==> src/rtl/alu_pkg.sv <==
// Shared opcode map, unit-enable bit positions, issue FSM encoding and the
// payload record carried from the issue stage to the ALU groups.
package alu_pkg;

  localparam logic [3:0] OP_ADD  = 4'd0;
  localparam logic [3:0] OP_SUB  = 4'd1;
  localparam logic [3:0] OP_ADDC = 4'd2;
  localparam logic [3:0] OP_SUBC = 4'd3;
  localparam logic [3:0] OP_AND  = 4'd4;
  localparam logic [3:0] OP_OR   = 4'd5;
  localparam logic [3:0] OP_XOR  = 4'd6;
  localparam logic [3:0] OP_ANDN = 4'd7;
  localparam logic [3:0] OP_ROTL = 4'd8;
  localparam logic [3:0] OP_ROTR = 4'd9;

  localparam int UE_ARITH = 0;
  localparam int UE_LOGIC = 1;
  localparam int UE_ROTL  = 2;
  localparam int UE_ROTR  = 3;

  typedef enum logic [1:0] {
    ST_RUN   = 2'd0,
    ST_SLEEP = 2'd1,
    ST_WAKE  = 2'd2
  } issue_state_t;

  typedef struct packed {
    logic [15:0] a;
    logic [15:0] b;
    logic [3:0]  op;
    logic [3:0]  ue;
  } issue_payload_t;

  // Opcodes 10-15 are reserved and select no unit.
  function automatic logic [3:0] unit_decode(input logic [3:0] op);
    logic [3:0] ue;
    ue = '0;
    if (op[3:2] == 2'b00)   ue[UE_ARITH] = 1'b1;
    else if (op[3:2] == 2'b01) ue[UE_LOGIC] = 1'b1;
    else if (op == OP_ROTL) ue[UE_ROTL] = 1'b1;
    else if (op == OP_ROTR) ue[UE_ROTR] = 1'b1;
    return ue;
  endfunction

endpackage

==> src/rtl/alu_issue_skid.sv <==
// Payload holding register for the issue stage. With ALU_ISSUE_SKID_EN defined
// a second entry absorbs one item while the output is stalled.
module alu_issue_skid
  import alu_pkg::*;
(
  input  logic           clk,
  input  logic           rst,
  input  logic           in_fire,
  input  issue_payload_t in_data,
  output logic           space,
  output logic           held,
  output logic           out_valid,
  input  logic           out_ready,
  output issue_payload_t out_data
);

  logic           ov;
  issue_payload_t od;

`ifdef ALU_ISSUE_SKID_EN
  logic           sv;
  issue_payload_t sd;

  // space depends only on flops, so no path from out_ready reaches in_ready.
  assign space = !sv;
  assign held  = sv;

  always_ff @(posedge clk) begin
    if (rst) begin
      ov <= 1'b0;
      od <= '0;
      sv <= 1'b0;
      sd <= '0;
    end else if (!ov || out_ready) begin
      if (sv) begin
        od <= sd;
        ov <= 1'b1;
        sv <= 1'b0;
      end else if (in_fire) begin
        od <= in_data;
        ov <= 1'b1;
      end else begin
        ov    <= 1'b0;
        od.ue <= '0;
      end
    end else if (in_fire) begin
      sd <= in_data;
      sv <= 1'b1;
    end
  end
`else
  assign space = !ov || out_ready;
  assign held  = 1'b0;

  always_ff @(posedge clk) begin
    if (rst) begin
      ov <= 1'b0;
      od <= '0;
    end else if (in_fire) begin
      od <= in_data;
      ov <= 1'b1;
    end else if (out_ready) begin
      ov    <= 1'b0;
      od.ue <= '0;
    end
  end
`endif

  assign out_valid = ov;
  assign out_data  = od;

endmodule

==> src/rtl/alu_issue_stage.sv <==
// Operand issue stage in front of the ALU groups: registers operands, issues a
// one-hot unit enable and sleeps the ALU clock gate when idle (ALU_ISSUE_SKID_EN
// selects the two-entry skid variant of the payload register).
module alu_issue_stage
  import alu_pkg::*;
#(
  parameter int IDLE_CYCLES = 16
) (
  input  logic         clk,
  input  logic         rst,
  input  logic         in_valid,
  output logic         in_ready,
  input  logic [15:0]  in_a,
  input  logic [15:0]  in_b,
  input  logic [3:0]   in_op,
  output logic         out_valid,
  input  logic         out_ready,
  output logic [15:0]  out_a,
  output logic [15:0]  out_b,
  output logic [3:0]   out_amt,
  output logic [3:0]   out_op,
  output logic [3:0]   unit_en,
  output logic         gate_en,
  output issue_state_t dbg_state
);

  localparam int CW   = (IDLE_CYCLES > 0) ? $clog2(IDLE_CYCLES + 1) : 1;
  localparam int LAST = (IDLE_CYCLES > 0) ? IDLE_CYCLES - 1 : 0;
  localparam logic [CW-1:0] CNT_LAST = CW'(LAST);

  issue_state_t   state, state_n;
  logic [CW-1:0]  cnt, cnt_n;
  logic           space, held, in_fire, idle;
  issue_payload_t in_pl, out_pl;

  // Handshake: an item moves on any rising edge where valid && ready are both
  // high; valid never waits on ready, and the output payload holds while
  // out_valid && !out_ready.
  assign in_ready = (state == ST_RUN) && space;
  assign in_fire  = in_valid && in_ready;
  assign in_pl    = '{a: in_a, b: in_b, op: in_op, ue: unit_decode(in_op)};

  alu_issue_skid u_skid (
    .clk       (clk),
    .rst       (rst),
    .in_fire   (in_fire),
    .in_data   (in_pl),
    .space     (space),
    .held      (held),
    .out_valid (out_valid),
    .out_ready (out_ready),
    .out_data  (out_pl)
  );

  assign idle = !in_valid && !out_valid && !held;

  always_ff @(posedge clk) begin
    if (rst) begin
      state <= ST_RUN;
      cnt   <= '0;
    end else begin
      state <= state_n;
      cnt   <= cnt_n;
    end
  end

  always_comb begin
    state_n = state;
    cnt_n   = cnt;
    unique case (state)
      ST_RUN: begin
        if (IDLE_CYCLES == 0 || !idle) begin
          cnt_n = '0;
        end else if (cnt == CNT_LAST) begin
          state_n = ST_SLEEP;
          cnt_n   = '0;
        end else if (cnt != '1) begin
          cnt_n = cnt + 1'b1;
        end
      end
      ST_SLEEP: begin
        if (in_valid) state_n = ST_WAKE;
      end
      // One settle cycle for the gated clock; the idle count restarts from zero.
      ST_WAKE: begin
        state_n = ST_RUN;
        cnt_n   = '0;
      end
      default: begin
        state_n = ST_RUN;
        cnt_n   = '0;
      end
    endcase
  end

  assign gate_en   = (state != ST_SLEEP);
  assign out_a     = out_pl.a;
  assign out_b     = out_pl.b;
  assign out_amt   = out_pl.b[3:0];
  assign out_op    = out_pl.op;
  assign unit_en   = out_pl.ue;
  assign dbg_state = state;

endmodule

==> config.mk <==
export PLATFORM = asap7
export DESIGN_NAME = alu_issue_stage
export DESIGN_NICKNAME = d
export VERILOG_FILES = /design/src/rtl/alu_pkg.sv /design/src/rtl/alu_issue_skid.sv /design/src/rtl/alu_issue_stage.sv
export SDC_FILE = /design/constraint.sdc
export NUM_CORES = 1
export LEC_CHECK = 0
export BUFFER_PORTS_ARGS = -buffer_cell BUFx2_ASAP7_75t_R
export CAP_MARGIN = 40
export CORE_MARGIN = 1.2
export CORE_UTILIZATION = 54
export CORNER = TC
export DETAILED_ROUTE_END_ITERATION = 16
export GPL_ROUTABILITY_DRIVEN = 0
export PLACE_DENSITY = 0.95
export SYNTH_ARGS = -nofsm -noshare
export SYNTH_HDL_FRONTEND = slang
export SYNTH_SLANG_ARGS = --single-unit
==> constraint.sdc <==
# times in ps, capacitances in fF
create_clock -name clk -period 565 [get_ports clk]
set_input_delay 28.25 -clock clk [delete_from_list [all_inputs] [get_ports clk]]
set_output_delay 28.25 -clock clk [all_outputs]
set_load 0.5 [all_outputs]
==> run_results.csv, run 1 <==
group,metric,value,unit
status,status,"complete, no violations",
synthesis,syn_area_per_cell,0.127,um^2
routing,dr.pass1.iters,3,
floorplan,die_area,96.6,um^2
critical_path,reg2reg_from,"dbg_state[1]",
sta,holdWs,4.98,ps
clock_tree,root_buffer,"BUFx2",
sta,post-route-period-util,0.654,
routing,drt-total-wl,685,um
clock_tree,cts.sinks,48,
critical_path,cp.arrival,414,ps
grt,overflow,0,
critical_path,rr_worst_depth,4,
placement,portBuffers,88,
cells_and_area,syn_to_final_growth,33.6,%
sta,max-slew-margin-rel,0.309,
sta,worst_slew_pin_slew,221,ps
cells_and_area,multi_input_area,11.8,um^2
clock_tree,clkLatencyLatePin,57,ps
sta,finalSetupViolCount,0,
routing,vias,2600,
floorplan,core-area,51.6,um^2
grt,grt_pass1_vias,2582,
cells_and_area,fin_nets,391,
floorplan,io_pins,89,
min_path,worstHoldPathType,"in2reg",
synthesis,syn_nets,274,
sta,post-route-min-period,370,ps
critical_path,crit_type,"reg2reg",
routing,first_iter_violations,62,
synthesis,synth_cell_type_count,23,
synthesis,synthCells,234,
floorplan,die_x,9.83,um
cells_and_area,antenna_cells,0,
sta,fmax,2710,MHz
pwr,total_power,0.202,mW
floorplan,start_util,0.578,
pwr,power_density,5070,nW/um^2
critical_path,end_kind,"flop",
critical_path,cp-endpoint,"u_skid.out_data[33]",
critical_path,start_kind,"flop",
synthesis,ys_seq_elements,48,
clock_tree,clockBufferDepth,2,
synthesis,synth-seq-area-share,0.470,
routing,post-route-drc-count,0,
sta,finalHoldViolCount,0,
routing,viasPerCell,6.44,
sta,slew_viol_final,0,
sta,fin_skew,5.66,ps
pwr,peakVddDrop,1640,uV
floorplan,die_y,9.83,um
routing,drt-wirelength-per-cell,1.70,um
synthesis,syn-cell-area,29.8,um^2
clock_tree,cts_tree,"built",
clock_tree,htree_levels,2,
run,drv_cap,0,
cells_and_area,drive_gt1_frac,0.523,
critical_path,crit_start,"dbg_state[1]",
cells_and_area,num-fill-cells,231,
placement,hpwl,468,um
cells_and_area,mostFrequentLayoutCell,"BUFx2",
critical_path,r2r_end,"u_skid.out_data[33]",
cells_and_area,regArea,14.0,um^2
pwr,leakage,33.6,nW
grt,grt_pass1_wl,1140,um
clock_tree,cts_buffers,5,
routing,ant_nets,0,
critical_path,r2r_slack,195,ps
grt,grt_max_degree,44,
critical_path,worstPathRequired,609,ps
sta,fin_setup_tns,0,ps
cells_and_area,layout_common_cells,"BUFx2 (135), INVx1 (50), DFFHQNx1 (48)",
floorplan,fp-row-count,26,
clock_tree,clkTransAtPathRegs,43,ps
critical_path,crit_path_max_fanout,39,
sta,rsz0062_at_grt,"false",
synthesis,yosys_warnings,1,
grt,gr-usage-all-layers,0.0884,
-- critical path: stages, from the launching register on --
cell and delay, ps:
DFFHQNx1 80, OA211x2 99, NAND2x1 77, BUFx3 59
OA211x2 38
-- sequential cells by signal (all words and copies together) (netlist names) --
register / count
cnt: 5
dbg_state: 2
u_skid.out_data: 40
u_skid.out_valid: 1
-- metal layers --
metal / global-route usage / vias to the layer above / share of wire / wire [um]
M1: - / 1020 / - / -
M2: 0.184 / 1316 / 0.35 / 241
M3: 0.169 / 212 / 0.46 / 314
M4: 0.0401 / 52 / 0.12 / 84
M5: 0.0403 / 0 / 0.066 / 45
M6: 0 / 0 / 0 / 0
M7: 0 / - / 0 / 0
-- timing repair --
item                      in CTS  in global routing
setup buffers                  0                  0
gates resized for setup        0                  0
hold endpoints to repair      38                  1
hold buffers                  41                  1
-- synthesized netlist by cell type --
library cell	n	area, um^2
INVx1	50	2.19
DFFHQNx1	48	14.0
AO21x1	37	3.24
OA211x2	37	4.32
BUFx2	15	1.09
OR3x1	7	0.612
AND3x1	5	0.437
AOI21x1	5	0.583
BUFx3	4	0.350
NOR2x1	4	0.350
AND2x2	3	0.262
OA21x2	3	0.306
OR5x1	3	0.350
BUFx6f	2	0.292
NAND2x1	2	0.175
NAND3x1	2	0.321
AND4x1	1	0.102
AO221x2	1	0.160
AO32x1	1	0.117
AOI211x1	1	0.175
AOI221x1	1	0.204
INVx2	1	0.0583
OR4x1	1	0.102
-- final cells by class --
| cell class | instances | share of cell area |
|---|---|---|
| Inverter | 51 | 0.0564 |
| Clock inverter | 1 | 0.00183 |
| Sequential cell | 48 | 0.352 |
| Multi-Input combinational cell | 114 | 0.297 |
| Clock buffer | 7 | 0.0150 |
| Tap cell | 52 | 0.0381 |
| Timing Repair Buffer | 131 | 0.240 |
-- report_power, final --
| part | switching (mW) | internal, mW |
|---|---|---|
| Combinational | 0.0184 | 0.0257 |
| Sequential | 0.00238 | 0.107 |
| Clock | 0.0322 | 0.0162 |
| Total | 0.0530 | 0.149 |
-- metrics by stage --
| step | std cells | setup WS (ps) | instance area [um^2] | util |
|---|---|---|---|---|
| global route | 404 | 177 | 39.8 | 0.772 |
| finish | 404 | 195 | 39.8 | 0.772 |
| floorplan | 234 | 323 | 29.8 | - |
| global placement | 354 | 206 | 36.1 | 0.700 |
| detailed placement | 354 | 200 | 36.1 | 0.700 |
| CTS | 403 | 197 | 39.7 | 0.771 |
-- worst min-delay path by stage --
stage / from / endpoint / depth (start not counted)
6_report: out_ready / u_skid.out_valid / 3
5_1_grt: out_ready / u_skid.out_valid / 3
4_1_cts: in_op[2] / u_skid.out_data[6] / 2
3_5_place_dp: rst / u_skid.out_data[3] / 2
3_3_place_gp: rst / u_skid.out_data[2] / 2
2_1_floorplan: in_op[2] / u_skid.out_data[0] / 2
-- kinds of logic after synthesis --
logic type | Yosys count | synth area share
AO/OA/AOI/OAI | 86 | 0.305
buffers and inverters | 72 | 0.134
AND/OR/NAND/NOR | 28 | 0.0910
flip-flops | 48 | 0.470
Note: power is estimated with default switching activity, not from simulation.
==> run 2: changes to the inputs <==
--- a/config.mk
+++ b/config.mk
@@ -5,14 +5,15 @@
 export SDC_FILE = /design/constraint.sdc
 export NUM_CORES = 1
 export LEC_CHECK = 0
+export ABC_AREA = 1
 export BUFFER_PORTS_ARGS = -buffer_cell BUFx2_ASAP7_75t_R
 export CAP_MARGIN = 40
 export CORE_MARGIN = 1.2
-export CORE_UTILIZATION = 54
+export CORE_UTILIZATION = 51
 export CORNER = TC
 export DETAILED_ROUTE_END_ITERATION = 16
 export GPL_ROUTABILITY_DRIVEN = 0
-export PLACE_DENSITY = 0.95
+export PLACE_DENSITY = 0.91
 export SYNTH_ARGS = -nofsm -noshare
 export SYNTH_HDL_FRONTEND = slang
 export SYNTH_SLANG_ARGS = --single-unit
==> constraint.sdc (replaced) <==
# times in ps, capacitances in fF
create_clock -name clk -period 350 [get_ports clk]
set_input_delay 17.5 -clock clk [delete_from_list [all_inputs] [get_ports clk]]
set_output_delay 17.5 -clock clk [all_outputs]
set_load 0.5 [all_outputs]
==> run_results.csv, run 2 <==
group,metric,value,unit
pwr,internal_power,0.244,mW
clock_tree,post-cts-setup-buffers,0,
min_path,hp-start,"in_op[1]",
pwr,leakage,36.9,nW
critical_path,crit_slowest_cell,"DFFHQNx1",
routing,first_iter_violations,62,
placement,placed_area,39.6,um^2
grt,busiest_layer,"M3",
sta,worst_slew_pin_slew,172,ps
routing,post-route-drc-count,0,
critical_path,timing.critical_path.max_delay_family,"compound AO/OA/AOI/OAI gates",
cells_and_area,postLayoutCellArea,45.6,um^2
sta,post-route-period-util,0.788,
pwr,power_density,7420,nW/um^2
floorplan,die_area,108,um^2
synthesis,synth_largest_area_cell,"DFFHQNx1",
sta,fin_skew,5.04,ps
placement,portBuffers,88,
synthesis,synth_cell_type_count,22,
pwr,switchingPower,0.0936,mW
routing,drt-wirelength-per-cell,1.38,um
routing,routed-wl-m3,323,um
clock_tree,cts_buffers,5,
critical_path,crit_path_max_fanout,70,
critical_path,r2r_slack,74,ps
synthesis,syn_nets,318,
critical_path,r2r_end,"u_skid.out_data[20]",
synthesis,synth-seq-area-share,0.429,
pwr,swShare,0.277,
grt,grt_pass1_wl,1160,um
clock_tree,root_buffer,"BUFx2",
critical_path,critPathMaxStageDelay,74,ps
clock_tree,cts_tree,"built",
sta,fin_setup_tns,0,ps
synthesis,synth_top_area_frac,0.429,
clock_tree,htree_levels,2,
cells_and_area,drive_gt1_frac,0.413,
critical_path,crit_type,"reg2reg",
floorplan,core-area,62.2,um^2
cells_and_area,syn_to_final_growth,39.8,%
sta,slew_viol_final,0,
routing,dr.pass1.iters,2,
synthesis,ys_seq_elements,48,
routing,ant_nets,0,
critical_path,cp_num_buf_inv,1,
sta,post-route-min-period,276,ps
pwr,pwr-share-seq,0.529,
synthesis,yosys_warnings,1,
critical_path,end_kind,"flop",
critical_path,reg2reg_from,"dbg_state[0]",
floorplan,die_x,10.4,um
synthesis,synth_area_leaders,"DFFHQNx1 (43%), NOR2x1 (19%), AO21x1 (8.9%)",
sta,finalHoldViolCount,0,
grt,use_m4,0.0331,
routing,wl_m4,57,um
critical_path,crit_chain,"NAND2x1 > AOI21x1 > NAND2x2 > BUFx6f > AO21x1 > NOR2x1",
cells_and_area,layout_common_cells,"BUFx2 (167), NOR2x1 (70), INVx1 (53)",
pwr,pwr-share-clk,0.240,
grt,use_m2,0.155,
sta,finalSetupViolCount,0,
min_path,worstHoldPathType,"in2reg",
floorplan,start_util,0.525,
floorplan,io_pins,89,
floorplan,die_y,10.4,um
cells_and_area,num-fill-cells,301,
cells_and_area,fin_nets,470,
sta,max-slew-margin-rel,0.461,
clock_tree,clockBufferDepth,2,
cells_and_area,largest_reg_flops,40,
clock_tree,clkLatencyLatePin,55,ps
grt,grt_max_degree,71,
critical_path,rr_worst_depth,6,
synthesis,ys.flop_type,"DFFHQNx1",
grt,gr-usage-all-layers,0.0801,
placement,hpwl,446,um
routing,drt-m2-wl,252,um
run,drv_cap,0,
grt,grt_util_m3,0.169,
min_path,holdPathStages,5,
synthesis,syn_area_per_cell,0.117,um^2
synthesis,syn-cell-area,32.6,um^2
floorplan,fp-row-count,29,
synthesis,post-synth-top-count-cell,"NOR2x1",
sta,fmax,3620,MHz
grt,overflow,0,
critical_path,start_kind,"flop",
min_path,holdPathEnd,"u_skid.out_data[5]",
pwr,peakVddDrop,2060,uV
grt,grt_pass1_vias,2699,
critical_path,worstPathRequired,394,ps
cells_and_area,mostFrequentLayoutCell,"BUFx2",
routing,drt-total-wl,673,um
status,status,"complete, no violations",
synthesis,netlist_top_cells_count,"NOR2x1 (70), INVx1 (53), DFFHQNx1 (48)",
routing,vias,2606,
synthesis,synthCells,278,
critical_path,cp.arrival,320,ps
routing,viasPerCell,5.33,
cells_and_area,antenna_cells,0,
sta,rsz0062_at_grt,"false",
clock_tree,cts.sinks,48,
pwr,p_comb_frac,0.231,
clock_tree,clkTransAtPathRegs,41,ps
synthesis,async_flop_share,0,
[run 2: cell types whose count changed in the layout (fill, tap and decap cells not counted), moves of 3 or more]
cell | before | now
BUFx2 | 135 | 167
NAND2x1 | 2 | 22
NOR2x1 | 4 | 70
AOI21x1 | 5 | 11
OA211x2 | 37 | 0
OR3x1 | 7 | 2
AO21x1 | 37 | 33
INVx1 | 50 | 53
OR5x1 | 3 | 0
[run 2: layout make-up]
| class | instances | area (um^2) | share of cell area |
|---|---|---|---|
| multi-input cells | 158 | 14.9 | 0.326 |
| flip-flops and latches | 48 | 14.0 | 0.307 |
| repair buffers | 162 | 11.9 | 0.261 |
| inverters | 55 | 2.45 | 0.0537 |
| well taps | 58 | 1.69 | 0.0371 |
| clock buffers | 7 | 0.642 | 0.0141 |
| clock inverters | 1 | 0.0729 | 0.00160 |
[run 2: worst max-delay path by stage]
stage            startpoint  slack (ps)                  end  cells past startpoint
6_report       dbg_state[0]          74  u_skid.out_data[20]                      6
2_1_floorplan  dbg_state[0]         140   u_skid.out_data[5]                      6
3_3_place_gp   dbg_state[0]         110  u_skid.out_data[19]                      6
3_5_place_dp   dbg_state[0]         104  u_skid.out_data[14]                      6
4_1_cts        dbg_state[0]         100  u_skid.out_data[22]                      6
5_1_grt        dbg_state[1]          87  u_skid.out_data[19]                      6
[run 2: kinds of logic after synthesis]
group	synth area share
AO/OA/AOI/OAI	0.142
buffers and inverters	0.115
flip-flops	0.429
AND/OR/NAND/NOR	0.314
[run 2: worst register-to-register path: stages, from the launching register on]
cell      delay [ps]
DFFHQNx1          74
NAND2x1           16
AOI21x1           27
NAND2x2           13
BUFx6f            35
AO21x1            88
NOR2x1            11
[run 2: power by group through the flow]
| stage | clock, mW | sequential [mW] | combinational [mW] |
|---|---|---|---|
| 6_report | 0.0811 | 0.179 | 0.0779 |
| 5_1_grt | 0.0865 | 0.180 | 0.0825 |
| 4_1_cts | 0.0824 | 0.179 | 0.0774 |
| 3_5_place_dp | 0 | 0.186 | 0.0639 |
| 3_3_place_gp | 0 | 0.186 | 0.0629 |
| 2_1_floorplan | 0 | 0.185 | 0.0421 |
[run 2: per-stage QoR]
step	std cells	hold slack [ps]	setup WS [ps]	utilization	power (mW)
detailed placement	408	44.4	104	0.636	0.250
CTS	488	0.346	100	0.732	0.339
global placement	408	43.9	110	0.636	0.249
global route	489	5.58	86.8	0.734	0.349
floorplan	278	20.1	140	-	0.227
finish	489	8.32	74.1	0.734	0.338
[run 2: timing repair]
action	in CTS	in global routing
gates resized for setup	0	0
hold endpoints to repair	43	1
hold buffers	72	1
[run 2: layer usage]
metal / vias up / part of all wire
M7: - / 0
M6: 0 / 0
M5: 0 / 0.056
M4: 41 / 0.085
M3: 138 / 0.48
M2: 1297 / 0.37
M1: 1130 / -
==> run 3: changes to the inputs <==
--- a/config.mk
+++ b/config.mk
@@ -9,11 +9,11 @@
 export BUFFER_PORTS_ARGS = -buffer_cell BUFx2_ASAP7_75t_R
 export CAP_MARGIN = 40
 export CORE_MARGIN = 1.2
-export CORE_UTILIZATION = 51
+export CORE_UTILIZATION = 46
 export CORNER = TC
 export DETAILED_ROUTE_END_ITERATION = 16
 export GPL_ROUTABILITY_DRIVEN = 0
-export PLACE_DENSITY = 0.91
+export PLACE_DENSITY = 0.87
 export SYNTH_ARGS = -nofsm -noshare
 export SYNTH_HDL_FRONTEND = slang
 export SYNTH_SLANG_ARGS = --single-unit
==> constraint.sdc (replaced) <==
# times in ps, capacitances in fF
create_clock -name clk -period 240 [get_ports clk]
set_input_delay 12 -clock clk [delete_from_list [all_inputs] [get_ports clk]]
set_output_delay 12 -clock clk [all_outputs]
set_load 0.5 [all_outputs]
==> run_results.csv, run 3 (same netlist as run 2, synthesis figures left out) <==
group,metric,value,unit
status,status,"complete, no violations",
routing,ant_nets,0,
critical_path,crit_cells,6,
critical_path,start_kind,"flop",
placement,dp_slack,22.4,ps
placement,portBuffers,88,
critical_path,r2r_slack,10,ps
sta,fmax,4360,MHz
critical_path,crit_path_max_fanout,41,
clock_tree,htree_levels,2,
critical_path,crit_slowest_cell,"DFFHQNx1",
critical_path,rr_worst_depth,6,
sta,worst_slew_pin_slew,75.2,ps
cells_and_area,num-fill-cells,324,
sta,slew_viol_final,0,
grt,grt_max_degree,42,
pwr,power_density,10600,nW/um^2
floorplan,core-area,67.8,um^2
min_path,worstHoldPathType,"in2reg",
floorplan,die_x,10.8,um
critical_path,cp_num_buf_inv,2,
pwr,leakage,39.5,nW
routing,drt-total-wl,745,um
critical_path,worstPathRequired,285,ps
pwr,peakVddDrop,3280,uV
sta,post-route-period-util,0.957,
grt,grt_pass1_vias,2842,
cells_and_area,syn_to_final_growth,45.7,%
routing,vias,2701,
cells_and_area,drive_gt1_frac,0.444,
clock_tree,cts_buffers,5,
sta,finalSetupViolCount,0,
critical_path,reg2reg_from,"u_skid.out_valid",
critical_path,cp-endpoint,"u_skid.out_data[9]",
sta,finalHoldViolCount,0,
clock_tree,clockBufferDepth,2,
sta,fin_skew,6.34,ps
floorplan,start_util,0.481,
floorplan,die_y,10.8,um
min_path,holdPathStages,5,
sta,max-slew-margin-rel,0.765,
critical_path,end_kind,"flop",
grt,grt_pass1_wl,1210,um
cells_and_area,layout_common_cells,"BUFx2 (183), NOR2x1 (70), INVx1 (53)",
clock_tree,cts_tree,"built",
routing,post-route-drc-count,0,
cells_and_area,mostFrequentLayoutCell,"BUFx2",
critical_path,r2r_end,"u_skid.out_data[9]",
critical_path,cp.arrival,275,ps
critical_path,crit_type,"reg2reg",
clock_tree,root_buffer,"BUFx2",
critical_path,crit_start,"u_skid.out_valid",
routing,first_iter_violations,89,
critical_path,critPathMaxStageDelay,65,ps
run,drv_cap,0,
floorplan,fp-row-count,30,
sta,setup_ws,10.4,ps
routing,drt-wirelength-per-cell,1.45,um
sta,rsz0062_at_grt,"false",
cells_and_area,largest_reg_flops,40,
sta,post-route-min-period,230,ps
clock_tree,clkLatencyLatePin,57,ps
clock_tree,cts.sinks,48,
cells_and_area,fin_nets,492,
critical_path,timing.critical_path.max_delay_family,"flip-flops",
clock_tree,clkTransAtPathRegs,44,ps
floorplan,io_pins,89,
cells_and_area,antenna_cells,0,
routing,dr.pass1.iters,2,
grt,overflow,0,
critical_path,crit_chain,"INVx3 > AOI21x1 > NAND2x2 > BUFx6f > AO21x1 > NOR2x1",
placement,hpwl,483,um
grt,gr-usage-all-layers,0.0805,
routing,viasPerCell,5.27,
sta,fin_setup_tns,0,ps
floorplan,die_area,117,um^2
## run 3: cell count changes in the layout (fill, tap and decap cells not counted), sizes merged
cell,before,now
BUF,169,191
## run 3: per-stage QoR
stage / total power, mW / hold slack [ps] / std cells / util / cell area (um^2)
after floorplan: 0.331 / 14.6 / 278 / - / 32.6
after global placement: 0.365 / 38.5 / 415 / 0.592 / 40.1
after detailed placement: 0.366 / 38.8 / 415 / 0.592 / 40.1
after CTS: 0.502 / 1.45 / 511 / 0.697 / 47.2
after global routing: 0.519 / 0.916 / 513 / 0.701 / 47.5
final: 0.504 / 3.40 / 513 / 0.701 / 47.5
## run 3: tightest hold or removal path, stage by stage
cell	delay (ps)
BUFx2	15
BUFx2	17
BUFx2	17
NOR2x1	10
NOR2x1	10
## run 3: what timing repair did
action / 4_1_cts / 5_1_grt
setup buffers: 0 / 1
endpoints found under the hold margin: 43 / 1
resized for setup: 0 / 3
endpoints found under the setup margin: 0 / 13
hold buffers: 88 / 1
## run 3: layout make-up
type / instances / area [um^2] / share of cell area
timing repair buffer: 184 / 13.7 / 0.289
tap: 60 / 1.75 / 0.0368
sequential: 48 / 14.0 / 0.294
clock buffer: 7 / 0.642 / 0.0135
clock inverter: 1 / 0.0729 / 0.00153
inverter: 55 / 2.45 / 0.0515
multi-input combinational: 158 / 14.9 / 0.313
## run 3: how the worst min path moves through the flow
stage / start / endpoint
after floorplan: in_valid / dbg_state[1]
after global placement: in_a[10] / u_skid.out_data[34]
after detailed placement: in_a[15] / u_skid.out_data[39]
after CTS: in_b[9] / u_skid.out_data[17]
after global routing: in_b[2] / u_skid.out_data[10]
final: in_b[3] / u_skid.out_data[11]
## run 3: metal layers
layer | routed length, um | share of wire | track usage
M3 | 367 | 0.49 | 0.175
M5 | 35 | 0.047 | 0.0250
M2 | 259 | 0.35 | 0.150
M4 | 82 | 0.11 | 0.0390
M7 | 0 | 0 | 0
M6 | 0 | 0 | 0
## run 3: report_power, final
| group | switching [mW] | internal [mW] | total, mW | leakage (nW) |
|---|---|---|---|---|
| Clock | 0.0758 | 0.0446 | 0.120 | 0.793 |
| Sequential | 0.00874 | 0.252 | 0.261 | 10.8 |
| Combinational | 0.0569 | 0.0656 | 0.123 | 27.8 |
| Total | 0.141 | 0.362 | 0.504 | 39.5 |
